==> config.mk <==
export PLATFORM = asap7
export DESIGN_NAME = userid_table_flat
export DESIGN_NICKNAME = d
export VERILOG_FILES = /design/src/rtl/userid_table_if.sv /design/src/rtl/userid_table.sv /design/src/flat_wrapper.sv
export SDC_FILE = /design/constraint.sdc
export NUM_CORES = 1
export LEC_CHECK = 0
export BUFFER_PORTS_ARGS = -buffer_cell BUFx2_ASAP7_75t_R
export CORE_ASPECT_RATIO = 0.7
export CORE_UTILIZATION = 25
export CORNER = BC
export CTS_CLUSTER_DIAMETER = 40
export DETAILED_ROUTE_END_ITERATION = 16
export PLACE_DENSITY = 0.51
export SLEW_MARGIN = 40
export SYNTH_ARGS = -nofsm -noshare
export SYNTH_HDL_FRONTEND = slang
export SYNTH_SLANG_ARGS = --single-unit
==> constraint.sdc <==
# times in ps, capacitances in fF
create_clock -name clk -period 350 [get_ports clk]
set_input_delay 70 -clock clk [delete_from_list [all_inputs] [get_ports clk]]
set_output_delay 70 -clock clk [all_outputs]
set_load 1 [all_outputs]
==> src/rtl/userid_table_if.sv <==
// Bus between the ID searcher/enrollment client and the user-ID table.
// Valid/ready rule: enroll_req is a level held with enroll_userid stable until the one-cycle enroll_ack; remove_req is a single-cycle strobe taken only while busy=0.
interface userid_table_if #(
  parameter int ADDR_W = 4,
  parameter int ID_W   = 16
);
  logic [ADDR_W-1:0] address;
  logic [ID_W-1:0]   userid;
  logic              entry_valid;
  logic              enroll_req;
  logic [ID_W-1:0]   enroll_userid;
  logic              enroll_ack;
  logic [1:0]        enroll_status;
  logic [ADDR_W-1:0] enroll_slot;
  logic              remove_req;
  logic [ADDR_W-1:0] remove_slot;
  logic              busy;
  logic [ADDR_W:0]   occupancy;
  logic [1:0]        fsm_state;

  modport master (
    output address, enroll_req, enroll_userid, remove_req, remove_slot,
    input  userid, entry_valid, enroll_ack, enroll_status, enroll_slot,
           busy, occupancy, fsm_state
  );

  modport slave (
    input  address, enroll_req, enroll_userid, remove_req, remove_slot,
    output userid, entry_valid, enroll_ack, enroll_status, enroll_slot,
           busy, occupancy, fsm_state
  );
endinterface

==> src/rtl/userid_table.sv <==
// Enrollable user-ID store: 2-cycle read port for the searcher, plus a scan/commit
// enrollment FSM and a remove strobe. Slot 0 is reserved and always reads empty.
module userid_table #(
  parameter int              ADDR_W        = 4,
  parameter int              ID_W          = 16,
  parameter logic [ID_W-1:0] EMPTY_PATTERN = {ID_W{1'b1}}
) (
  input logic           clk,
  input logic           reset,
  userid_table_if.slave bus
);
  localparam int                SLOTS     = 1 << ADDR_W;
  localparam logic [ADDR_W-1:0] LAST_SLOT = ADDR_W'(SLOTS - 1);
  localparam logic [1:0] ST_OK = 2'd0, ST_DUP = 2'd1, ST_FULL = 2'd2, ST_INVALID = 2'd3;

  typedef enum logic [1:0] {IDLE = 2'd0, SCAN = 2'd1, COMMIT = 2'd2, DONE = 2'd3} state_e;

  state_e            state_q, state_d;
  logic [ID_W-1:0]   mem_q [SLOTS];
  logic [SLOTS-1:0]  occ_q;
  logic [ADDR_W-1:0] addr_q;
  logic [ID_W-1:0]   userid_q;
  logic              valid_q;
  logic              ack_q, ack_d;
  logic [1:0]        status_q, status_d;
  logic [ADDR_W-1:0] slot_q, slot_d;
  logic [ADDR_W-1:0] scan_q, scan_d;
  logic              match_hit_q, match_hit_d;
  logic [ADDR_W-1:0] match_slot_q, match_slot_d;
  logic              free_hit_q, free_hit_d;
  logic [ADDR_W-1:0] free_slot_q, free_slot_d;
  logic [ADDR_W:0]   count_q, count_d;
  logic              wr_en, rm_en;

  always_ff @(posedge clk) begin
    if (!reset) state_q <= IDLE;
    else        state_q <= state_d;
  end

  always_comb begin
    state_d      = state_q;
    ack_d        = 1'b0;
    status_d     = status_q;
    slot_d       = slot_q;
    scan_d       = scan_q;
    match_hit_d  = match_hit_q;
    match_slot_d = match_slot_q;
    free_hit_d   = free_hit_q;
    free_slot_d  = free_slot_q;
    wr_en        = 1'b0;
    rm_en        = 1'b0;
    unique case (state_q)
      IDLE: begin
        // A remove strobe takes the edge; a pending enroll_req is accepted afterwards.
        if (bus.remove_req) begin
          rm_en = (bus.remove_slot != '0) && occ_q[bus.remove_slot];
        end else if (bus.enroll_req) begin
          if (bus.enroll_userid == EMPTY_PATTERN) begin
            state_d  = DONE;
            ack_d    = 1'b1;
            status_d = ST_INVALID;
            slot_d   = '0;
          end else begin
            state_d      = SCAN;
            scan_d       = ADDR_W'(1);
            match_hit_d  = 1'b0;
            match_slot_d = '0;
            free_hit_d   = 1'b0;
            free_slot_d  = '0;
          end
        end
      end
      SCAN: begin
        if (occ_q[scan_q] && (mem_q[scan_q] == bus.enroll_userid) && !match_hit_q) begin
          match_hit_d  = 1'b1;
          match_slot_d = scan_q;
        end
        if (!occ_q[scan_q] && !free_hit_q) begin
          free_hit_d  = 1'b1;
          free_slot_d = scan_q;
        end
        if (scan_q == LAST_SLOT) state_d = COMMIT;
        else                     scan_d  = scan_q + ADDR_W'(1);
      end
      COMMIT: begin
        state_d = DONE;
        ack_d   = 1'b1;
        if (match_hit_q) begin
          status_d = ST_DUP;
          slot_d   = match_slot_q;
        end else if (!free_hit_q) begin
          status_d = ST_FULL;
          slot_d   = '0;
        end else begin
          status_d = ST_OK;
          slot_d   = free_slot_q;
          wr_en    = 1'b1;
        end
      end
      DONE: state_d = IDLE;
      default: state_d = IDLE;
    endcase
  end

  always_comb begin
    count_d = count_q;
    if (wr_en)      count_d = count_q + (ADDR_W+1)'(1);
    else if (rm_en) count_d = count_q - (ADDR_W+1)'(1);
  end

  always_ff @(posedge clk) begin
    if (!reset) begin
      occ_q        <= '0;
      addr_q       <= '0;
      userid_q     <= EMPTY_PATTERN;
      valid_q      <= 1'b0;
      ack_q        <= 1'b0;
      status_q     <= ST_OK;
      slot_q       <= '0;
      scan_q       <= '0;
      match_hit_q  <= 1'b0;
      match_slot_q <= '0;
      free_hit_q   <= 1'b0;
      free_slot_q  <= '0;
      count_q      <= '0;
    end else begin
      // Read samples the pre-edge table, so a same-edge commit/remove returns old data.
      addr_q       <= bus.address;
      userid_q     <= occ_q[addr_q] ? mem_q[addr_q] : EMPTY_PATTERN;
      valid_q      <= occ_q[addr_q];
      ack_q        <= ack_d;
      status_q     <= status_d;
      slot_q       <= slot_d;
      scan_q       <= scan_d;
      match_hit_q  <= match_hit_d;
      match_slot_q <= match_slot_d;
      free_hit_q   <= free_hit_d;
      free_slot_q  <= free_slot_d;
      count_q      <= count_d;
      if (wr_en) occ_q[free_slot_q] <= 1'b1;
      if (rm_en) occ_q[bus.remove_slot] <= 1'b0;
    end
  end

  always_ff @(posedge clk) begin
    if (reset && wr_en) mem_q[free_slot_q] <= bus.enroll_userid;
  end

  assign bus.userid        = userid_q;
  assign bus.entry_valid   = valid_q;
  assign bus.enroll_ack    = ack_q;
  assign bus.enroll_status = status_q;
  assign bus.enroll_slot   = slot_q;
  assign bus.busy          = (state_q != IDLE);
  assign bus.occupancy     = count_q;
  assign bus.fsm_state     = state_q;
endmodule
==> src/flat_wrapper.sv <==
// flat-port wrapper written by rule: the top's interface ports become plain ports
module userid_table_flat 
#(
  parameter int              ADDR_W        = 4,
  parameter int              ID_W          = 16,
  parameter logic [ID_W-1:0] EMPTY_PATTERN = {ID_W{1'b1}}
)
  (clk, reset, bus_address, bus_enroll_req, bus_enroll_userid, bus_remove_req, bus_remove_slot, bus_userid, bus_entry_valid, bus_enroll_ack, bus_enroll_status, bus_enroll_slot, bus_busy, bus_occupancy, bus_fsm_state);
  userid_table_if #(.ADDR_W(ADDR_W), .ID_W(ID_W)) bus_i ();
  input logic clk;
  input logic reset;
  input wire logic [$bits(bus_i.address)-1:0] bus_address;
  input wire logic [$bits(bus_i.enroll_req)-1:0] bus_enroll_req;
  input wire logic [$bits(bus_i.enroll_userid)-1:0] bus_enroll_userid;
  input wire logic [$bits(bus_i.remove_req)-1:0] bus_remove_req;
  input wire logic [$bits(bus_i.remove_slot)-1:0] bus_remove_slot;
  output wire logic [$bits(bus_i.userid)-1:0] bus_userid;
  output wire logic [$bits(bus_i.entry_valid)-1:0] bus_entry_valid;
  output wire logic [$bits(bus_i.enroll_ack)-1:0] bus_enroll_ack;
  output wire logic [$bits(bus_i.enroll_status)-1:0] bus_enroll_status;
  output wire logic [$bits(bus_i.enroll_slot)-1:0] bus_enroll_slot;
  output wire logic [$bits(bus_i.busy)-1:0] bus_busy;
  output wire logic [$bits(bus_i.occupancy)-1:0] bus_occupancy;
  output wire logic [$bits(bus_i.fsm_state)-1:0] bus_fsm_state;
  assign bus_i.address = bus_address;
  assign bus_i.enroll_req = bus_enroll_req;
  assign bus_i.enroll_userid = bus_enroll_userid;
  assign bus_i.remove_req = bus_remove_req;
  assign bus_i.remove_slot = bus_remove_slot;
  assign bus_userid = bus_i.userid;
  assign bus_entry_valid = bus_i.entry_valid;
  assign bus_enroll_ack = bus_i.enroll_ack;
  assign bus_enroll_status = bus_i.enroll_status;
  assign bus_enroll_slot = bus_i.enroll_slot;
  assign bus_busy = bus_i.busy;
  assign bus_occupancy = bus_i.occupancy;
  assign bus_fsm_state = bus_i.fsm_state;
  userid_table #(.ADDR_W(ADDR_W), .ID_W(ID_W), .EMPTY_PATTERN(EMPTY_PATTERN)) u_core (.clk(clk), .reset(reset), .bus(bus_i));
endmodule
==> results.cfg, run 1 <==
[routing]
wirelength_mm = 7.83
first_iter_violations = 659
ant_nets = 0
drc = 0
routedWlPerCell_um = 3.09
viasPerCell = 8.19
vias = 20700
drtPass1Iterations = 4

[timing]
rsz0062_at_grt = no
timing.final.setup_violations = 0
setup_tns_ps = 0
setup_ws_ps = 2.96
clock_skew_ps = 10.8
period_needed_ps = 347
worst_pin_slew_ps = 138
final_hold_viol_count = 0
max_freq_mhz = 2880
slew_headroom = 0.567
fin_crit_sh = 0.992
final_max_slew_viol_count = 0

[clock_tree]
clock_latency_ps = 74
clk_path_buf_depth = 3
cts_buffers = 18
root_buffer = BUFx8
cts_setup_buffers = 0
cts_resized = 0
clkSlewWorstSetupHoldPaths_ps = 17
hold_buffers = 0
htreeDepth = 1
clock-sinks = 325
cts_tree = built

[pwr]
peakVddDrop_v = 0.00453
sequentialPowerShare = 0.473
swShare = 0.262
leakage_nw = 196
pwr-share-comb = 0.145
p_clk_frac = 0.382
p_int_mw = 2.26
p_per_area_nw_per_um2 = 10800
p_switching_uw = 799

[critical_path]
critPathCaptureType = register
worstPathArrival_ps = 408
rrSetupSlack_ps = 3
cp_max_fo = 34
required_ps = 411
path_class = register to register
crit_path_start_kind = register
reg2reg_depth = 10
r2r_end = u_core.match_hit_q

[place]
dp_cells = 2499
dp.final_hpwl_mm = 5.51
port_buffers = 59
pre_cts_ws_ps = 13.0
gp_congestion = 0.570

[yosys]
synthCells = 2285
syn_area_um2 = 268
synthArstFlopShare = 0
yosysWarnings = 1
synth_cell_types = 35
seq_area_frac_synth = 0.354
syn-num-nets = 2315
ys_ff_latch = 325
synth_flop_cell = DFFHQNx1
postSynthAreaPerCell_um2 = 0.117

[run_status]
status = finished clean

[global_routing]
grt_max_degree = 50
grt_usage = 0.0754
grt_pass1_wl_mm = 11.2
overflow = 0
grt_pass1_vias = 17800

[hold_path]
min_delay_path_depth = 2
hold_start = bus_address[0]
hold_class = input port to register
holdPathEnd = u_core.addr_q[0]

[finish]
area_delta_synth_final_pct = 6.00
num_antenna_cells = 0
finish.net_count = 2298
drive_gt1_frac = 0.241
final.fill_count = 4669
fin_cells = 2533

[floorplan]
rows = 101
die_w_um = 41.1
die-area_um2 = 1210
core_area_um2 = 1060
die_y_um = 29.4
io_pins = 60
start_util = 0.251

[flow_run]
maxCapViolCount = 0
==> cells by family after synthesis <==
family          after synthesis  synth area share
compound gates              702             0.273
xor+xnor                      9           0.00540
fa+ha+maj                     2           0.00153
buf+inv                     415            0.0916
flops                       325             0.354
simple gates                832             0.274
==> critical path, cell delays in order (launching register included) <==
cell      delay (ps)
DFFHQNx3          66
BUFx6f            24
OA211x2           39
OR3x1             20
OA211x2           29
OR3x1             21
AO22x1            18
OR5x1             42
BUFx3             26
OA21x2            20
NOR2x1             7
==> per-layer routing <==
layer	GRT usage	routed length, um	vias up
M4	0.0221	782	113
M7	0	0	-
M6	0	0	0
M1	-	-	7682
M2	0.208	3680	11700
M3	0.132	3270	1294
M5	0.00670	106	0
==> per-stage QoR <==
stage           util  instance area (um2)  hold WS [ps]  power, mW
3_3_place_gp   0.259                  275          47.1       1.93
5_1_grt        0.266                  284          4.47       3.13
2_1_floorplan      -                  268          42.8       1.86
3_5_place_dp   0.259                  275          46.8       1.93
6_report       0.266                  284          8.40       3.05
4_1_cts        0.266                  283          3.64       3.07
==> power by group through the flow <==
stage / clock network (mW) / logic [mW] / registers, mW
after floorplan: 0 / 0.373 / 1.49
after global placement: 0 / 0.434 / 1.50
after detailed placement: 0 / 0.436 / 1.50
after CTS: 1.18 / 0.437 / 1.45
after global routing: 1.22 / 0.458 / 1.44
final: 1.17 / 0.441 / 1.45
==> registers in the layout (all words and copies together) (netlist names), named ones only <==
signal	count
u_core.bus.enroll_status	2
u_core.bus.enroll_slot	4
u_core.bus.entry_valid	1
u_core.occ_q	16
u_core.scan_q	4
u_core.free_hit_q	1
u_core.bus.userid	16
u_core.bus.enroll_ack	1
u_core.free_slot_q	4
u_core.bus.fsm_state	2
u_core.bus.occupancy	5
u_core.match_slot_q	4
u_core.match_hit_q	1
u_core.mem_q	256
u_core.addr_q	4
==> final cells by class <==
type	count	area, um2	area share
clock buffers	27	7.65	0.0270
inverters	211	9.24	0.0326
well taps	253	7.38	0.0260
repair buffers	167	15.7	0.0553
flip-flops and latches	325	94.8	0.334
clock inverters	5	0.525	0.00185
multi-input cells	1545	148	0.523
==> synthesized netlist by cell type (3+ instances only) <==
library cell  count  area, um2
AND2x2           57       4.99
OR2x2             7      0.612
AOI22x1           4      0.583
OA21x2           23       2.35
AOI21x1          19       2.22
AO21x1          351       30.7
AND3x1           68       5.95
NAND2x1         247       21.6
OA211x2         241       28.1
AND4x1           13       1.33
AND5x1            4      0.467
OR3x1           127       11.1
NOR2x1          296       25.9
AOI221x1          3      0.612
BUFx2           190       13.9
XNOR2x2           7       1.12
BUFx6f            3      0.437
OA222x2           3      0.525
AO32x1            5      0.583
AO22x1           12       1.57
AO33x2            3      0.437
AOI211x1          9       1.57
BUFx3            11      0.962
INVx1           210       9.19
OR4x1            10       1.02
DFFHQNx1        325       94.8
OAI21x1          23       2.68
==> layout by cell type, fill, tap and decap left out, types with 4 or more instances in the layout <==
master,synthesis,layout
OR2x2,7,7
AO21x1,351,351
OA211x2,241,241
INVx1,210,210
OR3x1,127,127
AND5x1,4,4
AO32x1,5,5
AND2x2,57,57
DFFHQNx1,325,322
NAND2x1,247,247
BUFx16f,0,16
OAI21x1,23,23
BUFx12,0,4
AND3x1,68,68
AOI22x1,4,4
AOI211x1,9,9
NOR2x1,296,296
AOI21x1,19,19
AO22x1,12,12
XNOR2x2,7,7
OR4x1,10,10
BUFx6f,3,33
BUFx2,190,60
BUFx3,11,75
AND4x1,13,13
OA21x2,23,23
==> how the worst max path moves through the flow <==
stage / startpoint / endpoint
global placement: register / u_core.match_hit_q
floorplan: register / u_core.match_slot_q[1]
finish: register / u_core.match_hit_q
detailed placement: register / u_core.match_hit_q
CTS: register / u_core.match_slot_q[3]
global route: register / u_core.match_hit_q
Note: power is estimated with default switching activity, not from simulation.
==> run 2, diff against run 1 <==
==> constraint.sdc (replaced) <==
# times in ps, capacitances in fF
create_clock -name clk -period 425 [get_ports clk]
set_input_delay 85 -clock clk [delete_from_list [all_inputs] [get_ports clk]]
set_output_delay 85 -clock clk [all_outputs]
set_load 1 [all_outputs]
==> run 2 against run 1 <==
Worst setup slack improved by 32 ps. Largest cell class unchanged. Clock skew fell by 2.1 ps. Non-clock buffer count fell by 42. Sequential power fell by 18%. Final cell count fell by 1.7%. Critical path type unchanged. Worst hold slack improved by 15 ps.
==> results.cfg, run 2 (same netlist as run 1, synthesis figures left out) <==
[critical_path]
r2r_end = u_core.match_slot_q[3]
critPathCaptureType = register
required_ps = 477
cp_common_cell = OR3x1
max_stage_delay_ps = 56
path_class = register to register
crit_buf_inv = 1
crit_path_start_kind = register
rrSetupSlack_ps = 35
worstPathArrival_ps = 443
cpMaxStageDelayCell = DFFHQNx3
cp.depth = 10
path_cells = BUFx6f, OR2x2, OA211x2, AO21x1, OR3x1, AND3x1, OR3x1, OR4x1, OR3x1, AOI21x1
cpLargestDelayFamily = simple AND/OR/NAND/NOR gates
reg2reg_depth = 10
crit_path_end = u_core.match_slot_q[3]
cp_max_fo = 57

[global_routing]
grt_usage = 0.0750
grt_max_degree = 104
grt_pass1_wl_mm = 11.1
grt_pass1_vias = 17300
overflow = 0

[timing]
fin_crit_sh = 0.918
max_freq_mhz = 2560
setup_tns_ps = 0
final_hold_viol_count = 0
final_max_slew_viol_count = 0
clock_skew_ps = 8.75
slew_headroom = 0.383
rsz0062_at_grt = no
whs_ps = 23.6
period_needed_ps = 390
worst_pin_slew_ps = 198
timing.final.setup_violations = 0

[floorplan]
rows = 101
core_area_um2 = 1060
start_util = 0.251
io_pins = 60
die-area_um2 = 1210
die_y_um = 29.4
die_w_um = 41.1

[clock_tree]
cts_tree = built
clkSlewWorstSetupHoldPaths_ps = 16
htreeDepth = 1
cts_buffers = 18
clock-sinks = 325
cts_resized = 0
root_buffer = BUFx8
clock_latency_ps = 73
hold_buffers = 0
cts_setup_buffers = 0
clk_path_buf_depth = 3

[routing]
vias = 20600
routedWlPerCell_um = 3.15
first_iter_violations = 599
drc = 0
wirelength_mm = 7.86
drtPass1Iterations = 4
ant_nets = 0
viasPerCell = 8.27

[pwr]
pwr-share-comb = 0.142
p_switching_uw = 652
peakVddDrop_v = 0.00299
swShare = 0.266
leakage_nw = 189
p_int_mw = 1.80
p_per_area_nw_per_um2 = 8800
p_clk_frac = 0.371
sequentialPowerShare = 0.487

[finish]
final.fill_count = 4681
fin_cells = 2491
final_common_cell = AO21x1
largest_register_ffs = 256
multiInputGateArea_um2 = 148
finish.net_count = 2256
num_antenna_cells = 0
drive_gt1_frac = 0.227
final_cell_mix = AO21x1 (351), DFFHQNx1 (322), NOR2x1 (296)
regArea_um2 = 94.8
largest_register = u_core.mem_q
area_delta_synth_final_pct = 3.95

[place]
port_buffers = 59
dp.final_hpwl_mm = 5.25
gp_congestion = 0.573
dp_cells = 2459

[hold_path]
hold_class = input port to register
hold_start = bus_address[0]

[flow_run]
maxCapViolCount = 0

[run_status]
status = finished clean
## run 2: cell type report
class / instances / area share
sequential: 325 / 0.341
inverter: 211 / 0.0332
clock inverter: 4 / 0.00225
timing repair buffer: 125 / 0.0383
multi-input combinational: 1545 / 0.533
tap: 253 / 0.0265
clock buffer: 28 / 0.0255
## run 2: power groups by stage
| stage | combinational (mW) | sequential (mW) | clock (mW) |
|---|---|---|---|
| 2_1_floorplan | 0.307 | 1.22 | 0 |
| 3_3_place_gp | 0.344 | 1.23 | 0 |
| 3_5_place_dp | 0.345 | 1.23 | 0 |
| 4_1_cts | 0.346 | 1.19 | 0.917 |
| 5_1_grt | 0.361 | 1.19 | 0.950 |
| 6_report | 0.348 | 1.19 | 0.908 |
## run 2: layer usage
layer / routed length (um) / GRT usage / part of all wire / up-vias
M7: 0 / 0 / 0 / -
M6: 0 / 0 / 0 / 0
M5: 117 / 0.00703 / 0.015 / 2
M4: 927 / 0.0259 / 0.12 / 93
M3: 3230 / 0.129 / 0.41 / 1362
M2: 3580 / 0.206 / 0.46 / 11500
M1: - / - / - / 7598
## run 2: worst min-delay path by stage
stage / slack, ps / cells past startpoint / to
final: 24 / 2 / u_core.addr_q[0]
after global placement: 47 / 2 / u_core.bus.enroll_status[0]
after detailed placement: 47 / 2 / u_core.bus.enroll_status[0]
after CTS: 20 / 2 / u_core.addr_q[1]
after floorplan: 43 / 1 / u_core.occ_q[10]
after global routing: 19 / 2 / u_core.addr_q[1]
## run 2: worst register-to-register path, delay by kind of cell (launching register included)
family / cells / stage delay (ps)
and+or+nand+nor: 6 / 242
DFF: 1 / 56
AOI/OAI and AO/OA: 3 / 53
buffers and inverters: 1 / 22
## run 2: per-stage QoR
step	utilization	instance area [um2]	power (mW)	setup slack (ps)
after global routing	0.261	278	2.50	27.7
after detailed placement	0.254	270	1.58	51.2
final	0.261	278	2.45	34.7
after CTS	0.261	278	2.46	45.2
after global placement	0.254	270	1.58	58.9
after floorplan	-	268	1.53	123
==> run 3, diff against run 2 <==
--- a/config.mk
+++ b/config.mk
@@ -5,6 +5,7 @@
 export SDC_FILE = /design/constraint.sdc
 export NUM_CORES = 1
 export LEC_CHECK = 0
+export ABC_AREA = 1
 export BUFFER_PORTS_ARGS = -buffer_cell BUFx2_ASAP7_75t_R
 export CORE_ASPECT_RATIO = 0.7
 export CORE_UTILIZATION = 25
==> run 3 against run 2 <==
Utilization is 0.12 points higher. Non-clock buffer count fell by 9. Worst hold slack gained 3.3 ps. Critical endpoint unchanged. Clock power is 4.7% higher. Cell area is 7.5% higher. Area after synthesis rose by 7.7%. Via count rose by 3.6%. Die area is 7.3% higher.
==> results.cfg, run 3 <==
[floorplan]
rows = 104
die_y_um = 30.4
die-area_um2 = 1290
io_pins = 60
start_util = 0.253
die_w_um = 42.6
core_area_um2 = 1140

[critical_path]
required_ps = 485
cpLargestDelayFamily = simple AND/OR/NAND/NOR gates
cpMaxStageDelayCell = DFFHQNx3
crit_buf_inv = 3
max_stage_delay_ps = 60
rrSetupSlack_ps = 44
critPathCaptureType = register
cp_max_fo = 44
r2r_end = u_core.match_slot_q[3]
crit_path_start_kind = register
cp_common_cell = NAND2x1
reg2reg_depth = 15
path_cells = BUFx6f, BUFx16f, AND2x2, INVx1, AOI21x1, NAND2x1, AOI21x1, OAI21x1, NAND2x1, NAND2x1, NOR2x1, NAND3x1, OAI21x1, AND2x2, NOR2x2
path_class = register to register
worstPathArrival_ps = 441

[timing]
worst_pin_slew_ps = 188
timing.final.setup_violations = 0
fin_crit_sh = 0.896
final_max_slew_viol_count = 0
period_needed_ps = 381
clock_skew_ps = 6.34
rsz0062_at_grt = no
final_hold_viol_count = 0
setup_tns_ps = 0
max_freq_mhz = 2630
setup_ws_ps = 44.2
slew_headroom = 0.414

[clock_tree]
cts_tree = built
clk_path_buf_depth = 3
cts_setup_buffers = 0
cts_resized = 0
root_buffer = BUFx8
clock-sinks = 325
clock_latency_ps = 71
cts_buffers = 19
htreeDepth = 1
hold_buffers = 0
clkSlewWorstSetupHoldPaths_ps = 14

[yosys]
syn-num-nets = 2526
synth_top_area_frac = 0.329
synth_common_cells = AO21x1 (519), DFFHQNx1 (325), NAND2x1 (288), INVx1 (248), NOR2x1 (236)
synth_flop_cell = DFFHQNx1
syn_area_um2 = 288
synth_area_leaders = DFFHQNx1 (33%), AO21x1 (16%), NAND2x1 (8.7%)
postSynthAreaPerCell_um2 = 0.115
seq_area_frac_synth = 0.329
synth_cell_types = 37
yosysMostFrequentCell = AO21x1
synthArstFlopShare = 0
synthCells = 2496
ys_ff_latch = 325
yosysWarnings = 1
yosysTopAreaCell = DFFHQNx1

[place]
dp.final_hpwl_mm = 5.21
port_buffers = 59
pre_cts_ws_ps = 79.6
dp_cells = 2675
gp_congestion = 0.565

[routing]
wirelength_mm = 8.29
dr_wl_m4_um = 664
first_iter_violations = 420
drtPass1Iterations = 5
drc = 0
vias = 21300
ant_nets = 0
dr_wl_m3_mm = 3.61
viasPerCell = 7.87
wl_m2_mm = 3.83
routedWlPerCell_um = 3.06

[hold_path]
hold_start = bus_address[0]
hold_class = input port to register
min_delay_path_depth = 2
holdPathEnd = u_core.addr_q[0]

[global_routing]
grt_usage = 0.0747
grt_pass1_vias = 18000
grt_max_degree = 71
overflow = 0
grt_pass1_wl_mm = 11.8

[finish]
final_cell_mix = AO21x1 (519), DFFHQNx1 (320), NAND2x1 (288)
fin_cells = 2711
area_delta_synth_final_pct = 3.69
largest_register = u_core.mem_q
largest_register_ffs = 256
drive_gt1_frac = 0.185
finish.net_count = 2468
final_common_cell = AO21x1
num_antenna_cells = 0

[pwr]
leakage_nw = 199
total_power_mw = 2.95
p_per_area_nw_per_um2 = 9860
peakVddDrop_v = 0.00380

[run_status]
status = finished clean

[flow_run]
maxCapViolCount = 0
## run 3: routing by layer
layer  global-route usage  share of wire
M7                      0              0
M6                      0              0
M2                  0.202           0.46
M5                 0.0106          0.022
M4                 0.0158          0.080
M3                  0.136           0.44
## run 3: final cells by class
class                   instances  area, um2
clock buffers                  28       7.57
clock inverters                 5      0.642
fillers                      5099        840
inverters                     254       11.3
multi-input cells            1722        166
flip-flops and latches        325       94.9
well taps                     261       7.61
repair buffers                116       11.2
## run 3: kinds of logic after synthesis
kind of cell	after synthesis	share of synthesized area
AOI/OAI and AO/OA	1010	0.350
xor gates and xnor gates	4	0.00223
adders and majority gates	2	0.00142
buffers and inverters	449	0.0966
DFF	325	0.329
and+or+nand+nor	706	0.221
## run 3: per-stage QoR
stage | util | area (um2) | hold slack [ps]
6_report | 0.262 | 299 | 26.9
3_3_place_gp | 0.254 | 290 | 36.1
3_5_place_dp | 0.254 | 290 | 36.4
5_1_grt | 0.262 | 299 | 21.6
4_1_cts | 0.262 | 298 | 21.1
2_1_floorplan | - | 288 | 35.2
## run 3: worst max path at each step
| stage | start | cells after the start | end | slack (ps) |
|---|---|---|---|---|
| floorplan | bus_enroll_userid[8] | 8 | u_core.match_slot_q[0] | 151 |
| global placement | register | 14 | u_core.match_slot_q[2] | 78 |
| detailed placement | register | 14 | u_core.match_slot_q[2] | 80 |
| CTS | u_core.bus.fsm_state[0] | 8 | u_core.mem_q[1][5] | 78 |
| global route | register | 15 | u_core.match_slot_q[3] | 41 |
| finish | register | 15 | u_core.match_slot_q[3] | 44 |
## run 3: report_power, final
part | internal [mW] | total [mW] | leakage (nW) | switching (mW)
clock | 0.508 | 0.951 | 7.81 | 0.443
sequential | 1.22 | 1.27 | 46.5 | 0.0513
combinational | 0.293 | 0.721 | 144 | 0.428
total | 2.02 | 2.95 | 199 | 0.922
